--- src/rtl/writeback_pkg.sv ---
// Shared encodings for the writeback stage:
// source select codes and NZP condition-code values.
package writeback_pkg;

   localparam logic [1:0] WB_SRC_ALU     = 2'h0;
   localparam logic [1:0] WB_SRC_MEM     = 2'h1;
   localparam logic [1:0] WB_SRC_PC      = 2'h2;
   localparam logic [1:0] WB_SRC_ILLEGAL = 2'h3;

   localparam logic [2:0] NZP_N     = 3'b100;
   localparam logic [2:0] NZP_Z     = 3'b010;
   localparam logic [2:0] NZP_P     = 3'b001;
   localparam logic [2:0] NZP_RESET = NZP_Z;

endpackage

--- src/rtl/wb_reg_array.sv ---
// Register file: one write port, two async read ports,
// optional same-cycle write-to-read bypass.
module wb_reg_array #(
   parameter int DATA_W   = 16,
   parameter int NUM_REGS = 8,
   parameter int ADDR_W   = 3,
   parameter bit BYPASS   = 1'b1
) (
   input  logic              clk,
   input  logic              rst,
   input  logic              i_we,
   input  logic [ADDR_W-1:0] i_waddr,
   input  logic [DATA_W-1:0] i_wdata,
   input  logic [ADDR_W-1:0] i_raddr1,
   input  logic [ADDR_W-1:0] i_raddr2,
   output logic [DATA_W-1:0] o_rdata1,
   output logic [DATA_W-1:0] o_rdata2
);

   localparam logic [ADDR_W:0] NR = NUM_REGS[ADDR_W:0];

   logic [DATA_W-1:0] r_mem [NUM_REGS];

   // Storage: cleared asynchronously, written on a legal commit
   always_ff @(posedge clk or negedge rst) begin
      if (!rst) begin
         for (int i = 0; i < NUM_REGS; i++) r_mem[i] <= '0;
      end else if (i_we) begin
         r_mem[i_waddr] <= i_wdata;
      end
   end

   // Read port 1: out-of-range reads 0, bypass when enabled
   always_comb begin
      o_rdata1 = '0;
      if ({1'b0, i_raddr1} < NR) begin
         if (BYPASS && i_we && (i_raddr1 == i_waddr))
            o_rdata1 = i_wdata;
         else
            o_rdata1 = r_mem[i_raddr1];
      end
   end

   // Read port 2: same behaviour as port 1
   always_comb begin
      o_rdata2 = '0;
      if ({1'b0, i_raddr2} < NR) begin
         if (BYPASS && i_we && (i_raddr2 == i_waddr))
            o_rdata2 = i_wdata;
         else
            o_rdata2 = r_mem[i_raddr2];
      end
   end

endmodule

--- src/rtl/writeback_rf_sb.sv ---
// Writeback stage: source mux, register commit, NZP update
// and a pending-destination scoreboard for decode stalls.
module writeback_rf_sb
   import writeback_pkg::*;
#(
   parameter int DATA_W   = 16,
   parameter int NUM_REGS = 8,
   parameter int ADDR_W   = 3,
   parameter bit BYPASS   = 1'b1
) (
   input  logic                clk,
   input  logic                rst,
   input  logic                enable_writeback,
   input  logic [1:0]          W_Control,
   input  logic [DATA_W-1:0]   aluout,
   input  logic [DATA_W-1:0]   memout,
   input  logic [DATA_W-1:0]   pcout,
   input  logic [ADDR_W-1:0]   dr,
   input  logic                cc_en,
   input  logic [ADDR_W-1:0]   sr1,
   input  logic [ADDR_W-1:0]   sr2,
   output logic [DATA_W-1:0]   VSR1,
   output logic [DATA_W-1:0]   VSR2,
   input  logic                claim_valid,
   input  logic [ADDR_W-1:0]   claim_dr,
   output logic [NUM_REGS-1:0] busy_vec,
   output logic                sr1_busy,
   output logic                sr2_busy,
   output logic [2:0]          nzp,
   output logic                err
);

   localparam logic [ADDR_W:0] NR = NUM_REGS[ADDR_W:0];

   logic [DATA_W-1:0]   w_dr_in;
   logic                w_dr_ok;
   logic                w_src_ok;
   logic                w_commit;
   logic                w_illegal;
   logic                w_claim;
   logic [2:0]          w_nzp_new;
   logic [NUM_REGS-1:0] w_busy_nxt;
   logic [NUM_REGS-1:0] r_busy;
   logic [2:0]          r_nzp;
   logic                r_err;

   assign w_dr_ok   = ({1'b0, dr} < NR);
   assign w_src_ok  = (W_Control != WB_SRC_ILLEGAL);
   assign w_commit  = enable_writeback & w_src_ok & w_dr_ok;
   assign w_illegal = enable_writeback & ~(w_src_ok & w_dr_ok);
   assign w_claim   = claim_valid & ({1'b0, claim_dr} < NR);

   // Writeback source select
   always_comb begin
      w_dr_in = '0;
      case (W_Control)
         WB_SRC_ALU: w_dr_in = aluout;
         WB_SRC_MEM: w_dr_in = memout;
         WB_SRC_PC:  w_dr_in = pcout;
         default:    w_dr_in = '0;
      endcase
   end

   // Condition code derived from the committed value
   always_comb begin
      w_nzp_new = NZP_P;
      if (w_dr_in[DATA_W-1])  w_nzp_new = NZP_N;
      else if (w_dr_in == '0) w_nzp_new = NZP_Z;
   end

   // Next scoreboard: commit clears, then a claim re-sets
   always_comb begin
      w_busy_nxt = r_busy;
      if (w_commit) w_busy_nxt[dr] = 1'b0;
      if (w_claim)  w_busy_nxt[claim_dr] = 1'b1;
   end

   // Scoreboard, condition codes and sticky error state
   always_ff @(posedge clk or negedge rst) begin
      if (!rst) begin
         r_busy <= '0;
         r_nzp  <= NZP_RESET;
         r_err  <= 1'b0;
      end else begin
         r_busy <= w_busy_nxt;
         if (w_commit && cc_en) r_nzp <= w_nzp_new;
         if (w_illegal) r_err <= 1'b1;
      end
   end

   // Hazard report includes a claim arriving this cycle
   always_comb begin
      sr1_busy = w_claim & (claim_dr == sr1);
      sr2_busy = w_claim & (claim_dr == sr2);
      if ({1'b0, sr1} < NR) sr1_busy = sr1_busy | r_busy[sr1];
      if ({1'b0, sr2} < NR) sr2_busy = sr2_busy | r_busy[sr2];
   end

   assign busy_vec = r_busy;
   assign nzp      = r_nzp;
   assign err      = r_err;

   wb_reg_array #(
      .DATA_W   (DATA_W),
      .NUM_REGS (NUM_REGS),
      .ADDR_W   (ADDR_W),
      .BYPASS   (BYPASS)
   ) u_rf (
      .clk      (clk),
      .rst      (rst),
      .i_we     (w_commit),
      .i_waddr  (dr),
      .i_wdata  (w_dr_in),
      .i_raddr1 (sr1),
      .i_raddr2 (sr2),
      .o_rdata1 (VSR1),
      .o_rdata2 (VSR2)
   );

endmodule
--- config.mk ---
export PLATFORM = ihp-sg13g2
export DESIGN_NAME = writeback_rf_sb
export DESIGN_NICKNAME = d
export VERILOG_FILES = /design/src/rtl/writeback_pkg.sv /design/src/rtl/wb_reg_array.sv /design/src/rtl/writeback_rf_sb.sv
export SDC_FILE = /design/constraint.sdc
export NUM_CORES = 1
export LEC_CHECK = 0
export ABC_CLOCK_PERIOD_IN_PS = 1380
export BUFFER_PORTS_ARGS = -buffer_cell sg13g2_buf_2
export CAP_MARGIN = 10
export CORE_MARGIN = 30
export CORE_UTILIZATION = 30
export CTS_CLUSTER_DIAMETER = 30
export DETAILED_ROUTE_END_ITERATION = 8
export GPL_ROUTABILITY_DRIVEN = 0
export SLEW_MARGIN = 20
export SYNTH_ARGS = -nofsm -noshare
export SYNTH_HDL_FRONTEND = slang
export SYNTH_SLANG_ARGS = --single-unit
export TNS_END_PERCENT = 20
--- constraint.sdc ---
create_clock -name clk -period 1.38 [get_ports clk]
set_input_delay 0.069 -clock clk [delete_from_list [all_inputs] [get_ports clk]]
set_output_delay 0.069 -clock clk [all_outputs]
set_load 0.1 [all_outputs]
--- ihp-sg13g2_excerpts/config.mk ---
# From ihp-sg13g2/config.mk (excerpt)
# A value set with ?= is a default, which the design's own settings replace.
export DONT_USE_CELLS += \
sg13g2_lgcp_1 \
sg13g2_sighold \
sg13g2_slgcp_1 \
sg13g2_dfrbp_2
export IO_PLACER_V ?= Metal2
export IO_PLACER_H ?= Metal3
export CORE_MARGIN ?= 17.5
export PLACE_DENSITY ?= 0.65
export MIN_ROUTING_LAYER    ?= Metal2
export MAX_ROUTING_LAYER    ?= Metal5
--- ihp-sg13g2_excerpts/tech.lef ---
# From ihp-sg13g2/lef/sg13g2_tech.lef (excerpt)
LAYER Metal1
  TYPE ROUTING ;
  DIRECTION HORIZONTAL ;
  PITCH 0.42 ;
  WIDTH 0.16 ;
END Metal1
LAYER Metal2
  TYPE ROUTING ;
  DIRECTION VERTICAL ;
  PITCH 0.48 ;
  WIDTH 0.20 ;
END Metal2
LAYER Metal3
  TYPE ROUTING ;
  DIRECTION HORIZONTAL ;
  PITCH 0.42 ;
  WIDTH 0.20 ;
END Metal3
LAYER Metal4
  TYPE ROUTING ;
  DIRECTION VERTICAL ;
  PITCH 0.48 ;
  WIDTH 0.20 ;
END Metal4
LAYER Metal5
  TYPE ROUTING ;
  DIRECTION HORIZONTAL ;
  PITCH 0.42 ;
  WIDTH 0.20 ;
END Metal5
# From ihp-sg13g2/lef/sg13g2_stdcell.lef (excerpt)
SITE CoreSite
  CLASS CORE ;
  SIZE 0.48 BY 3.78 ;
END CoreSite
--- ihp-sg13g2_excerpts/setRC.tcl ---
# From ihp-sg13g2/setRC.tcl (excerpt)
# kohm/um and pF/um, for estimates until the routed wires are extracted.
set_layer_rc -layer Metal2 -resistance 2.53519E-03 -capacitance 1.69121E-04
set_layer_rc -layer Metal3 -resistance 1.54329E-03 -capacitance 1.82832E-04
set_layer_rc -layer Metal4 -resistance 6.31424E-04 -capacitance 1.66454E-04
set_layer_rc -layer Metal5 -resistance 6.84051E-04 -capacitance 8.57431E-05
set_wire_rc -signal -resistance 2.07259E-03 -capacitance 1.73072E-04
set_wire_rc -clock -resistance 2.48603E-03 -capacitance 1.44812E-04
--- ihp-sg13g2_excerpts/cells.lib ---
/* Excerpt of the cell library that the flow read, with its values unchanged. Cells: for some kinds
   of gate, the type with the most total area after synthesis of run 1. It also covers part of the
   worst setup path after synthesis of run 1. Delay tables are given for some arcs of that path. Of
   an arc's conditions, only those that set its delay on the path are kept. The other tables are
   samples, cut to their first index points. Other cells, attributes and tables are omitted. */
/* ihp-sg13g2/lib/sg13g2_stdcell_typ_1p20V_25C.lib */
library (sg13g2_stdcell_typ_1p20V_25C) {
  delay_model : table_lookup;
  capacitive_load_unit (1,pf);
  leakage_power_unit : "1pW";
  time_unit : "1ns";
  voltage_unit : "1V";
  input_threshold_pct_fall : 50;
  input_threshold_pct_rise : 50;
  nom_temperature : 25;
  nom_voltage : 1.2;
  output_threshold_pct_fall : 50;
  output_threshold_pct_rise : 50;
  slew_lower_threshold_pct_fall : 20;
  slew_lower_threshold_pct_rise : 20;
  slew_upper_threshold_pct_fall : 80;
  slew_upper_threshold_pct_rise : 80;
  operating_conditions (sg13g2_stdcell_typ_1p20V_25C) {
    process : 1;
    temperature : 25;
    voltage : 1.2;
  }
  power_lut_template (POWER_7x7ds1) {
    variable_1 : input_transition_time;
    variable_2 : total_output_net_capacitance;
  }
  lu_table_template (TIMING_DELAY_7x7ds1) {
    variable_1 : input_net_transition;
    variable_2 : total_output_net_capacitance;
  }
  power_lut_template (passive_POWER_7x1ds1) {
    variable_1 : input_transition_time;
  }
  cell (sg13g2_a21oi_1) {
    area : 9.072;
    pin (Y) {
      direction : "output";
      function : "!((A1*A2)+B1)";
      timing () {
        related_pin : "B1";
        timing_sense : negative_unate;
        timing_type : combinational;
        when : "(A1 * !A2)";
        cell_fall (TIMING_DELAY_7x7ds1) {
          index_1 ("0.0186, 0.0966, 0.174, 0.3294, 0.6408, 1.263, 2.5074");
          index_2 ("0.001, 0.0234, 0.039, 0.0648, 0.108, 0.18, 0.3");
          values ( \
            "0.0222611, 0.0743531, 0.10908, 0.166455, 0.262454, 0.422416, 0.68893", \
            "0.0440485, 0.120523, 0.158282, 0.216673, 0.31273, 0.47274, 0.739557", \
            "0.0556424, 0.155019, 0.199287, 0.263072, 0.361697, 0.521813, 0.78804", \
            "0.0705636, 0.206756, 0.263456, 0.340963, 0.451861, 0.618426, 0.885465", \
            "0.0902977, 0.282609, 0.35997, 0.462048, 0.600134, 0.793414, 1.07854", \
            "0.11463, 0.387467, 0.498386, 0.638619, 0.826027, 1.07259, 1.41312", \
            "0.142128, 0.521548, 0.682962, 0.887897, 1.14802, 1.48885, 1.93339" \
          );
        }
      }
    }
    pin (A1) {
      direction : "input";
      capacitance : 0.00301392;
      rise_capacitance : 0.00298592;
      fall_capacitance : 0.00304192;
    }
    pin (A2) {
      direction : "input";
      capacitance : 0.00304949;
      rise_capacitance : 0.00309582;
      fall_capacitance : 0.00300316;
    }
    pin (B1) {
      direction : "input";
      capacitance : 0.00287829;
      rise_capacitance : 0.0029488;
      fall_capacitance : 0.00280779;
    }
  }
  cell (sg13g2_a21oi_2) {
    area : 14.5152;
    cell_leakage_power : 228.946;
    pin (Y) {
      direction : "output";
      function : "!((A1*A2)+B1)";
    }
    pin (A1) {
      direction : "input";
      capacitance : 0.00581304;
      rise_capacitance : 0.00575811;
      fall_capacitance : 0.00586796;
    }
    pin (A2) {
      direction : "input";
      capacitance : 0.00608028;
      rise_capacitance : 0.00617136;
      fall_capacitance : 0.0059892;
    }
    pin (B1) {
      direction : "input";
      capacitance : 0.00564011;
      rise_capacitance : 0.00578165;
      fall_capacitance : 0.00549856;
    }
  }
  cell (sg13g2_dfrbpq_1) {
    area : 48.9888;
    cell_leakage_power : 510.516;
    pin (Q) {
      direction : "output";
      function : "IQ";
    }
    pin (CLK) {
      direction : "input";
      capacitance : 0.00276968;
      rise_capacitance : 0.00296935;
      fall_capacitance : 0.00253673;
      internal_power () {
        rise_power (passive_POWER_7x1ds1) {
          index_1 ("0.0186, 0.0966, 0.174");
          values ( \
            "0.0110468, 0.0106605, 0.0106869" \
          );
        }
      }
    }
    pin (D) {
      direction : "input";
      capacitance : 0.00141962;
      rise_capacitance : 0.00140953;
      fall_capacitance : 0.00142972;
    }
    pin (RESET_B) {
      direction : "input";
      capacitance : 0.00508666;
      rise_capacitance : 0.00509659;
      fall_capacitance : 0.00507838;
    }
    ff (IQ,IQN) {
      clear : "RESET_B'";
      clocked_on : "CLK";
      next_state : "D";
    }
  }
  cell (sg13g2_mux4_1) {
    area : 38.1024;
    cell_leakage_power : 464.975;
    pin (X) {
      direction : "output";
      function : "(A0*(!S0*!S1))+(A1*(S0*!S1))+(A2*(!S0*S1))+(A3*(S0*S1))";
      internal_power () {
        related_pin : "S1";
        rise_power (POWER_7x7ds1) {
          index_1 ("0.0186, 0.0966, 0.174");
          index_2 ("0.001, 0.0234");
          values ( \
            "0.00743647, 0.00773567", \
            "0.00772987, 0.00809227", \
            "0.00800182, 0.00827592" \
          );
        }
      }
    }
    pin (A0) {
      direction : "input";
      capacitance : 0.0027824;
      rise_capacitance : 0.00282588;
      fall_capacitance : 0.00273892;
    }
    pin (A1) {
      direction : "input";
      capacitance : 0.00275974;
      rise_capacitance : 0.00280055;
      fall_capacitance : 0.00271894;
    }
    pin (A2) {
      direction : "input";
      capacitance : 0.00278105;
      rise_capacitance : 0.0028228;
      fall_capacitance : 0.0027393;
    }
    pin (A3) {
      direction : "input";
      capacitance : 0.00284281;
      rise_capacitance : 0.00288339;
      fall_capacitance : 0.00280222;
    }
    pin (S0) {
      direction : "input";
      capacitance : 0.00824878;
      rise_capacitance : 0.00983066;
      fall_capacitance : 0.0066669;
    }
    pin (S1) {
      direction : "input";
      capacitance : 0.00501805;
      rise_capacitance : 0.0050733;
      fall_capacitance : 0.0049628;
    }
  }
  cell (sg13g2_nand2_1) {
    area : 7.2576;
    cell_leakage_power : 81.2456;
    pin (Y) {
      direction : "output";
      function : "!(A*B)";
    }
    pin (A) {
      direction : "input";
      capacitance : 0.00288593;
      rise_capacitance : 0.00292764;
      fall_capacitance : 0.00284422;
    }
    pin (B) {
      direction : "input";
      capacitance : 0.00297812;
      rise_capacitance : 0.00309603;
      fall_capacitance : 0.0028602;
    }
  }
  cell (sg13g2_o21ai_1) {
    area : 9.072;
    cell_leakage_power : 126.64;
    pin (Y) {
      direction : "output";
      function : "!((A1+A2)*B1)";
      timing () {
        related_pin : "A2";
        timing_sense : negative_unate;
        timing_type : combinational;
        cell_rise (TIMING_DELAY_7x7ds1) {
          index_1 ("0.0186, 0.0966, 0.174, 0.3294, 0.6408, 1.263, 2.5074");
          index_2 ("0.001, 0.0234, 0.039, 0.0648, 0.108, 0.18, 0.3");
          values ( \
            "0.0584838, 0.216364, 0.323736, 0.501108, 0.797254, 1.29094, 2.11355", \
            "0.0878974, 0.251992, 0.359716, 0.537206, 0.834034, 1.32767, 2.1505", \
            "0.108542, 0.286795, 0.394957, 0.572486, 0.869307, 1.3633, 2.186", \
            "0.138326, 0.351492, 0.466028, 0.646014, 0.942668, 1.43697, 2.25916", \
            "0.182284, 0.454787, 0.590403, 0.787454, 1.09313, 1.58775, 2.4096", \
            "0.246029, 0.602823, 0.773941, 1.01491, 1.36082, 1.8818, 2.7062", \
            "0.341258, 0.812032, 1.03885, 1.34698, 1.78162, 2.39048, 3.28783" \
          );
        }
      }
    }
    pin (A1) {
      direction : "input";
      capacitance : 0.00337155;
      rise_capacitance : 0.00346418;
      fall_capacitance : 0.00327892;
    }
    pin (A2) {
      direction : "input";
      capacitance : 0.0033406;
      rise_capacitance : 0.00352754;
      fall_capacitance : 0.00315366;
    }
    pin (B1) {
      direction : "input";
      capacitance : 0.00320963;
      rise_capacitance : 0.00329962;
      fall_capacitance : 0.00311964;
    }
  }
}
-- The excerpt's cells in the synthesized netlist of run 1
- instances and area (library cell ; count ; total area (um2)):
    dfrbpq_1 ; 140 ; 6858.4
    mux4_1 ; 68 ; 2591.0
    o21ai_1 ; 140 ; 1270.1
    nand2_1 ; 145 ; 1052.4
    a21oi_2 ; 28 ; 406.4
    a21oi_1 ; 8 ; 72.6
    types not in the excerpt (23) ; 226 ; 2673.8
    total ; 755 ; 14924.6

-- Slew, load and delay along the worst setup path after synthesis of run 1
OpenSTA, ideal clock, no wires.
- path type: reg2out
- clock arrival at the launching flip-flop: 0.0000 ns
- arcs (library cell ; arc ; transitions ; input transition (ns) ; fanout ; load capacitance (pF) ; arc delay (ns) ; output arrival (ns)):
    dfrbpq_1 ; CLK->Q ; rise->rise ; 0.0000 ; 4 ; 0.1086 ; 0.4488 ; 0.4488
    mux4_1 ; A2->X ; rise->rise ; 0.4446 ; 1 ; 0.0030 ; 0.2831 ; 0.7320
    a21oi_1 ; B1->Y ; rise->fall ; 0.0408 ; 1 ; 0.0032 ; 0.0341 ; 0.7661
    o21ai_1 ; A2->Y ; fall->rise ; 0.0448 ; 1 ; 0.1000 ; 0.7547 ; 1.5208
- data arrival time: 1.5208 ns
- required time: 1.3110 ns
- setup slack: -0.2098 ns

==> run_results.csv, run 1 <==
group,metric,value,unit
clock_network,post-cts-setup-buffers,0,
floorplan,tap_cells,0,
floorplan,die_y,283,um
clock_network,h-tree-depth,5,
timing,finalSetupTns,0,ps
clock_network,numCtsBuffers,49,
timing,min_period,1290,ps
global_route,antenna_found_initial,0,
route,vias,6767,
floorplan,die_area,80100,um^2
synthesis,synth_nets,822,
timing,rsz0062_at_grt,"false",
placement,dp_hpwl,28600,um
synthesis,synth_seq_cells,140,
placement,io_buffers,112,
timing,clock_skew,0,ps
route,drtPass1Iterations,5,
timing,hold_violations,0,
job,max_cap_violations,0,
setup_path,crit_path_cell_trace,"buf_2, and2_1, nand2b_2, nor4_2, buf_8, buf_1, nor2_1, a21oi_2, buf_16",
global_route,grt_pass1_wl,54500,um
synthesis,yosys.area.top_type_share,46.0,%
route,wl_metal2,18600,um
synthesis,syn_area,14900,um^2
timing,tightest_slew,361,ps
synthesis,synth_area_per_cell,19.8,um^2
global_route,grt-ovfl-total,0,
global_route,grt_usage,5.98,%
route,drt_iter0_markers,302,
final_layout,layout_commonest_cell,"nand2_1",
timing,setup_viol,0,
floorplan,io_pins,113,
clock_network,clock-root-buffer,"buf_8",
setup_path,end_kind,"output port",
final_layout,final_util,40.3,%
global_route,grt_max_degree,17,
setup_path,worstPathRequired,1310,ps
floorplan,die_x,283,um
route,drcViolationCount,0,
global_route,grt_pass1_vias,7235,
synthesis,synth_top_cells_by_area,"dfrbpq_1 46%, mux4_1 17%, o21ai_1 8.5%",
timing,drv_fanout,1,
clock_network,clkLatencyLatePin,370,ps
route,dr_wl_metal3,17700,um
timing,fin_crit_sh,93.7,%
final_layout,final_cell_mix,"145 x nand2_1, 140 x o21ai_1, 136 x dfrbpq_1, 115 x buf_1, 111 x buf_2",
clock_network,cts_resized,0,
clock_network,cts_tree,"done",
timing,max_slew_margin,85.6,%
floorplan,coreArea,48800,um^2
clock_network,clkTransAtPathRegs,30,ps
min_path,timing.hold.worst.class,"input pin to flop",
timing,maxSlewViolCount,0,
pwr,p_leak,2000,nW
route,ant_nets,0,
route,highest_layer,"Metal5",
setup_path,worst-path-buf-inv,4,
clock_network,clockBufferDepth,3,
floorplan,placementRows,58,
floorplan,start_util,30.6,%
setup_path,worstPathMaxFanout,8,
synthesis,ys_types,29,
synthesis,ys_seq_area_share,46.0,%
setup_path,arrival,1220,ps
route,wl_per_cell,35.7,um
route,drt_wl_total,36700,um
final_layout,fin_nets,1082,
setup_path,crit_family,"simple AND/OR/NAND/NOR gates",
pwr,powerDensity,818,nW/um^2
final_layout,layout-drive-gt1-share,25.3,%
final_layout,fillCellCount,2918,
route,wl_metal4,329,um
setup_path,cp_slowest_stage_delay,160,ps
synthesis,syn_inst,755,
timing,fmax,773,MHz
synthesis,yosys.area.top_type,"dfrbpq_1",
outcome,outcome,"finished, violations left",
final_layout,n_antenna_cell,0,
clock_network,clock_sinks,140,
pwr,ir_worst_vdd,19800,uV
synthesis,yosysWarnings,1,
outcome,violations,"max-fanout violations",
setup_path,cpMaxStageDelayCell,"nor4_2",
setup_path,critPathLaunchType,"input pin",
route,viasPerCell,6.60,
final_layout,syn_to_final_growth,31.8,%
setup_path,r2r_slack,540,ps
setup_path,crit_type,"input pin to output port",
## area by class of cell
type                    instances  area (um^2)  share of cell area, %
clock buffers                  50         1510                   7.68
repair buffers                294         4030                   20.5
inverters                       4         21.8                  0.111
flip-flops and latches        140         6870                   34.9
multi-input cells             526         7180                   36.5
clock inverters                12         65.3                  0.332
## kinds of logic after synthesis
| kind of cell | Yosys count | share of synthesized area, % |
|---|---|---|
| simple gates | 207 | 10.9 |
| compound gates | 193 | 13.0 |
| flops | 140 | 46.0 |
| mux | 116 | 23.2 |
| buf+inv | 89 | 5.98 |
| xor+xnor | 10 | 0.973 |
## final timing paths
check | from | to | cells past startpoint
hold / removal | W_Control[1] | err | 3
setup reg to reg | busy_vec[7] | busy_vec[7] | 3
setup / recovery | W_Control[0] | VSR1[3] | 9
max in group asynchronous | rst | u_rf.r_mem[20] | 4
min in group asynchronous | rst | u_rf.r_mem[22] | 2
hold reg to reg | nzp[1] | nzp[1] | 2
## power breakdown
group	total (W)	switching, W	internal (W)
combinational	0.00414	0.00219	0.00195
clock	0.00501	0.00154	0.00347
sequential	0.00694	0.000414	0.00653
## state kept, by name (all words and copies together), names as in the netlist
register	flops
busy_vec	8
err	1
nzp	3
u_rf.r_mem	128
## Yosys cell counts, drive strengths merged
| master | n |
|---|---|
| a21o | 1 |
| a21oi | 36 |
| a22oi | 16 |
| and2 | 2 |
| and3 | 2 |
| buf | 85 |
| dfrbpq | 140 |
| inv | 4 |
| mux2 | 48 |
| mux4 | 68 |
| nand2 | 145 |
| nand2b | 6 |
| nand3 | 5 |
| nand4 | 5 |
| nor2 | 34 |
| nor2b | 3 |
| nor3 | 1 |
| nor4 | 3 |
| o21ai | 140 |
| or2 | 1 |
| xnor2 | 4 |
| xor2 | 6 |
## timing repair
action,CTS,global route
hold endpoints to repair,13,0
hold buffers,11,0
setup endpoints to repair,0,2
## through the flow
| step | hold slack (ps) | power, W | worst slack, ps | cells | cell area, um^2 |
|---|---|---|---|---|---|
| after floorplan | 166 | 0.00928 | -123 | 755 | 14900 |
| after global placement | 266 | 0.0110 | 59.2 | 953 | 17900 |
| after detailed placement | 279 | 0.0111 | 19.1 | 953 | 17900 |
| after CTS | 8.57 | 0.0161 | 65.8 | 1026 | 19700 |
| after global routing | 29.0 | 0.0166 | 1.75 | 1026 | 19700 |
| final | 46.1 | 0.0161 | 86.6 | 1026 | 19700 |
## layer usage
metal | up-vias | track usage, %
Metal5 | - | 0
Metal1 | 3434 | -
Metal2 | 3256 | 13.8
Metal3 | 75 | 10.4
Metal4 | 2 | 0.0265
## tightest hold or removal path, cell delays in order
cell	delay [ps]
buf_2	60
and2_1	110
a21o_1	140
No activity file was read; power rests on OpenSTA's default activity.
==> run 2, diff against run 1 <==
- ABC_AREA: default -> 1
==> run_results.csv, run 2 <==
group,metric,value,unit
outcome,outcome,"finished, violations left",
outcome,violations,"max-fanout violations",
route,drtPass1Iterations,5,
setup_path,r2r-end,"u_rf.r_mem[103]",
final_layout,stdcell_count,1484,
floorplan,io_pins,113,
global_route,grt-busiest-layer,"Metal2",
global_route,grt_max_degree,17,
timing,rsz0062_at_grt,"true",
clock_network,numCtsBuffers,49,
timing,fin_crit_sh,98.8,%
final_layout,final_cell_area,21600,um^2
placement,io_buffers,112,
setup_path,crit_type,"flop to output port",
clock_network,clkTransAtPathRegs,30,ps
clock_network,clock_sinks,140,
clock_network,clockBufferDepth,3,
floorplan,tap_cells,0,
synthesis,yosysWarnings,1,
route,drcViolationCount,0,
job,max_cap_violations,0,
setup_path,critPathLaunchType,"flop",
synthesis,syn_area,16600,um^2
setup_path,r2r_slack,860,ps
pwr,p_leak,2250,nW
placement,dp_cells,1412,
route,wl_per_cell,30.6,um
timing,hold_violations,0,
route,viasPerCell,6.46,
timing,fmax,734,MHz
min_path,hold_path_end,"busy_vec[1]",
synthesis,syn_inst,1185,
synthesis,ys_types,26,
synthesis,synth_seq_cells,140,
timing,max_slew_margin,88.7,%
clock_network,clkLatencyLatePin,370,ps
clock_network,cts_tree,"done",
pwr,pwr-share-comb,24.2,%
min_path,timing.hold.worst.class,"input pin to flop",
synthesis,yosys.area.top_type_share,41.3,%
global_route,grt_pass1_vias,9411,
pwr,p_int,0.0117,W
floorplan,coreArea,55000,um^2
final_layout,layout_commonest_cell,"o21ai_1",
global_route,grt-ovfl-total,0,
global_route,antenna_found_initial,0,
synthesis,synthMuxAreaShare,0,%
synthesis,synthTopCellsByCount,"261 x o21ai_1, 174 x a21oi_1, 140 x dfrbpq_1",
clock_network,clock-root-buffer,"buf_8",
synthesis,synth_area_per_cell,14.0,um^2
final_layout,final_cell_mix,"261 x o21ai_1, 159 x a21oi_1, 135 x buf_1, 134 x dfrbpq_1, 128 x buf_2",
setup_path,worstPathRequired,1310,ps
timing,min_period,1360,ps
setup_path,cp_slowest_stage_delay,180,ps
setup_path,worstPathMaxFanout,3,
global_route,grt_use_metal4,0.222,%
pwr,switching_share,26.6,%
final_layout,syn_to_final_growth,29.9,%
floorplan,placementRows,62,
setup_path,crit_path_cell_trace,"inv_2, a21oi_2, o21ai_1, nand3_1, nand3_1, o21ai_1, buf_16",
timing,setup_viol,0,
final_layout,layout-drive-gt1-share,29.7,%
final_layout,n_antenna_cell,0,
pwr,seqPwrFrac,44.3,%
synthesis,synth_comb_area_leader,"compound AO/OA/AOI/OAI gates",
clock_network,h-tree-depth,5,
setup_path,end_kind,"output port",
synthesis,synthXorXnorAreaFrac,0.874,%
timing,drv_fanout,1,
min_path,worstHoldPathCells,4,
setup_path,arrival,1290,ps
final_layout,largest_reg_flops,128,
synthesis,synth_top_cells_by_area,"dfrbpq_1 41%, o21ai_1 14%, a21oi_1 9.5%",
placement,dpl_cell_area,19700,um^2
synthesis,yosys.area_share.simple,18.4,%
timing,tightest_slew,284,ps
synthesis,ys.flop_type,"dfrbpq_1",
pwr,ir_worst_vdd,16900,uV
synthesis,post-synth-top-count-cell,"o21ai_1",
route,drt_iter0_markers,659,
pwr,powerDensity,737,nW/um^2
setup_path,cpMaxStageDelayCell,"dfrbpq_1",
setup_path,crit-reg2reg-launch,"u_rf.r_mem[103]",
synthesis,yosys.area.top_type,"dfrbpq_1",
pwr,switchingPower,0.00423,W
floorplan,start_util,30.2,%
min_path,min_from,"claim_valid",
final_layout,top_register,"u_rf.r_mem",
final_layout,fin_nets,1540,
floorplan,die_x,295,um
setup_path,rr_worst_depth,3,
route,vias,9594,
synthesis,synth_nets,1252,
global_route,metal3_usage,10.8,%
timing,clock_skew,0,ps
global_route,grt_pass1_wl,67700,um
synthesis,synth-compound-area-share,26.3,%
global_route,grt_usage,6.69,%
placement,dp_hpwl,36500,um
floorplan,die_y,295,um
pwr,clockPowerShare,31.5,%
synthesis,ys_seq_area_share,41.3,%
route,ant_nets,0,
timing,maxSlewViolCount,0,
route,drt_wl_total,45400,um
global_route,use_metal2,16.3,%
floorplan,die_area,87200,um^2
==> run 2: final cells by class <==
class | count | area, um^2
Clock buffer | 50 | 1510
Clock inverter | 12 | 65.3
Fill cell | 3482 | 33400
Inverter | 136 | 833
Multi-Input combinational cell | 801 | 7670
Sequential cell | 140 | 6870
Timing Repair Buffer | 345 | 4630
==> run 2: kinds of logic (layout without fill, tap and decap cells) <==
group,after synthesis,count (layout)
AO/OA/AOI/OAI,465,465
XOR/XNOR,10,10
buffers and inverters,244,543
flip-flops,140,140
AND/OR/NAND/NOR,326,326
==> run 2: metal layers <==
layer / part of all wire, % / routed length [um]
Metal5: 0.070 / 32
Metal4: 5.9 / 2680
Metal3: 45 / 20300
Metal2: 49 / 22400
==> run 2: how the worst max path moves through the flow <==
stage	startpoint	slack (ps)	endpoint	cells past startpoint
2_1_floorplan	W_Control[1]	-40	VSR1[10]	8
3_3_place_gp	W_Control[1]	10	VSR2[14]	10
3_5_place_dp	sr2[2]	-90	VSR2[13]	11
4_1_cts	u_rf.r_mem[20]	1	VSR2[4]	7
5_1_grt	u_rf.r_mem[18]	-90	VSR1[2]	8
6_report	u_rf.r_mem[23]	20	VSR1[7]	7
==> run 2: critical path: cells and delay by family, from the launching register on <==
kind	cells	cell delay, ps
AND/OR/NAND/NOR	2	230
buffers and inverters	2	200
AO/OA/AOI/OAI	3	300
flip-flops	1	180
==> run 2: repair_timing <==
item / CTS / global route
setup buffers: 0 / 3
gates resized for setup: 12 / 19
hold endpoints to repair: 10 / 0
pin swaps: 2 / 8
hold buffers: 7 / 0
setup endpoints to repair: 9 / 32
==> run 2: power groups by stage <==
stage / clock (W) / sequential [W] / combinational [W]
2_1_floorplan: 0 / 0.00715 / 0.00206
3_3_place_gp: 0 / 0.00706 / 0.00374
3_5_place_dp: 0 / 0.00707 / 0.00378
4_1_cts: 0.00501 / 0.00704 / 0.00382
5_1_grt: 0.00521 / 0.00711 / 0.00411
6_report: 0.00501 / 0.00705 / 0.00384
==> run 2: stage by stage <==
stage	utilization (%)	hold WS (ps)	total power [W]	worst slack, ps	TNS [ps]
after global placement	35.9	274	0.0108	14.6	0
after CTS	39.0	0.330	0.0159	1.01	0
after detailed placement	35.9	275	0.0109	-93.5	-283
final	39.2	33.7	0.0159	17.0	0
after global routing	39.2	3.07	0.0164	-88.3	-1170
after floorplan	-	166	0.00922	-40.4	-763
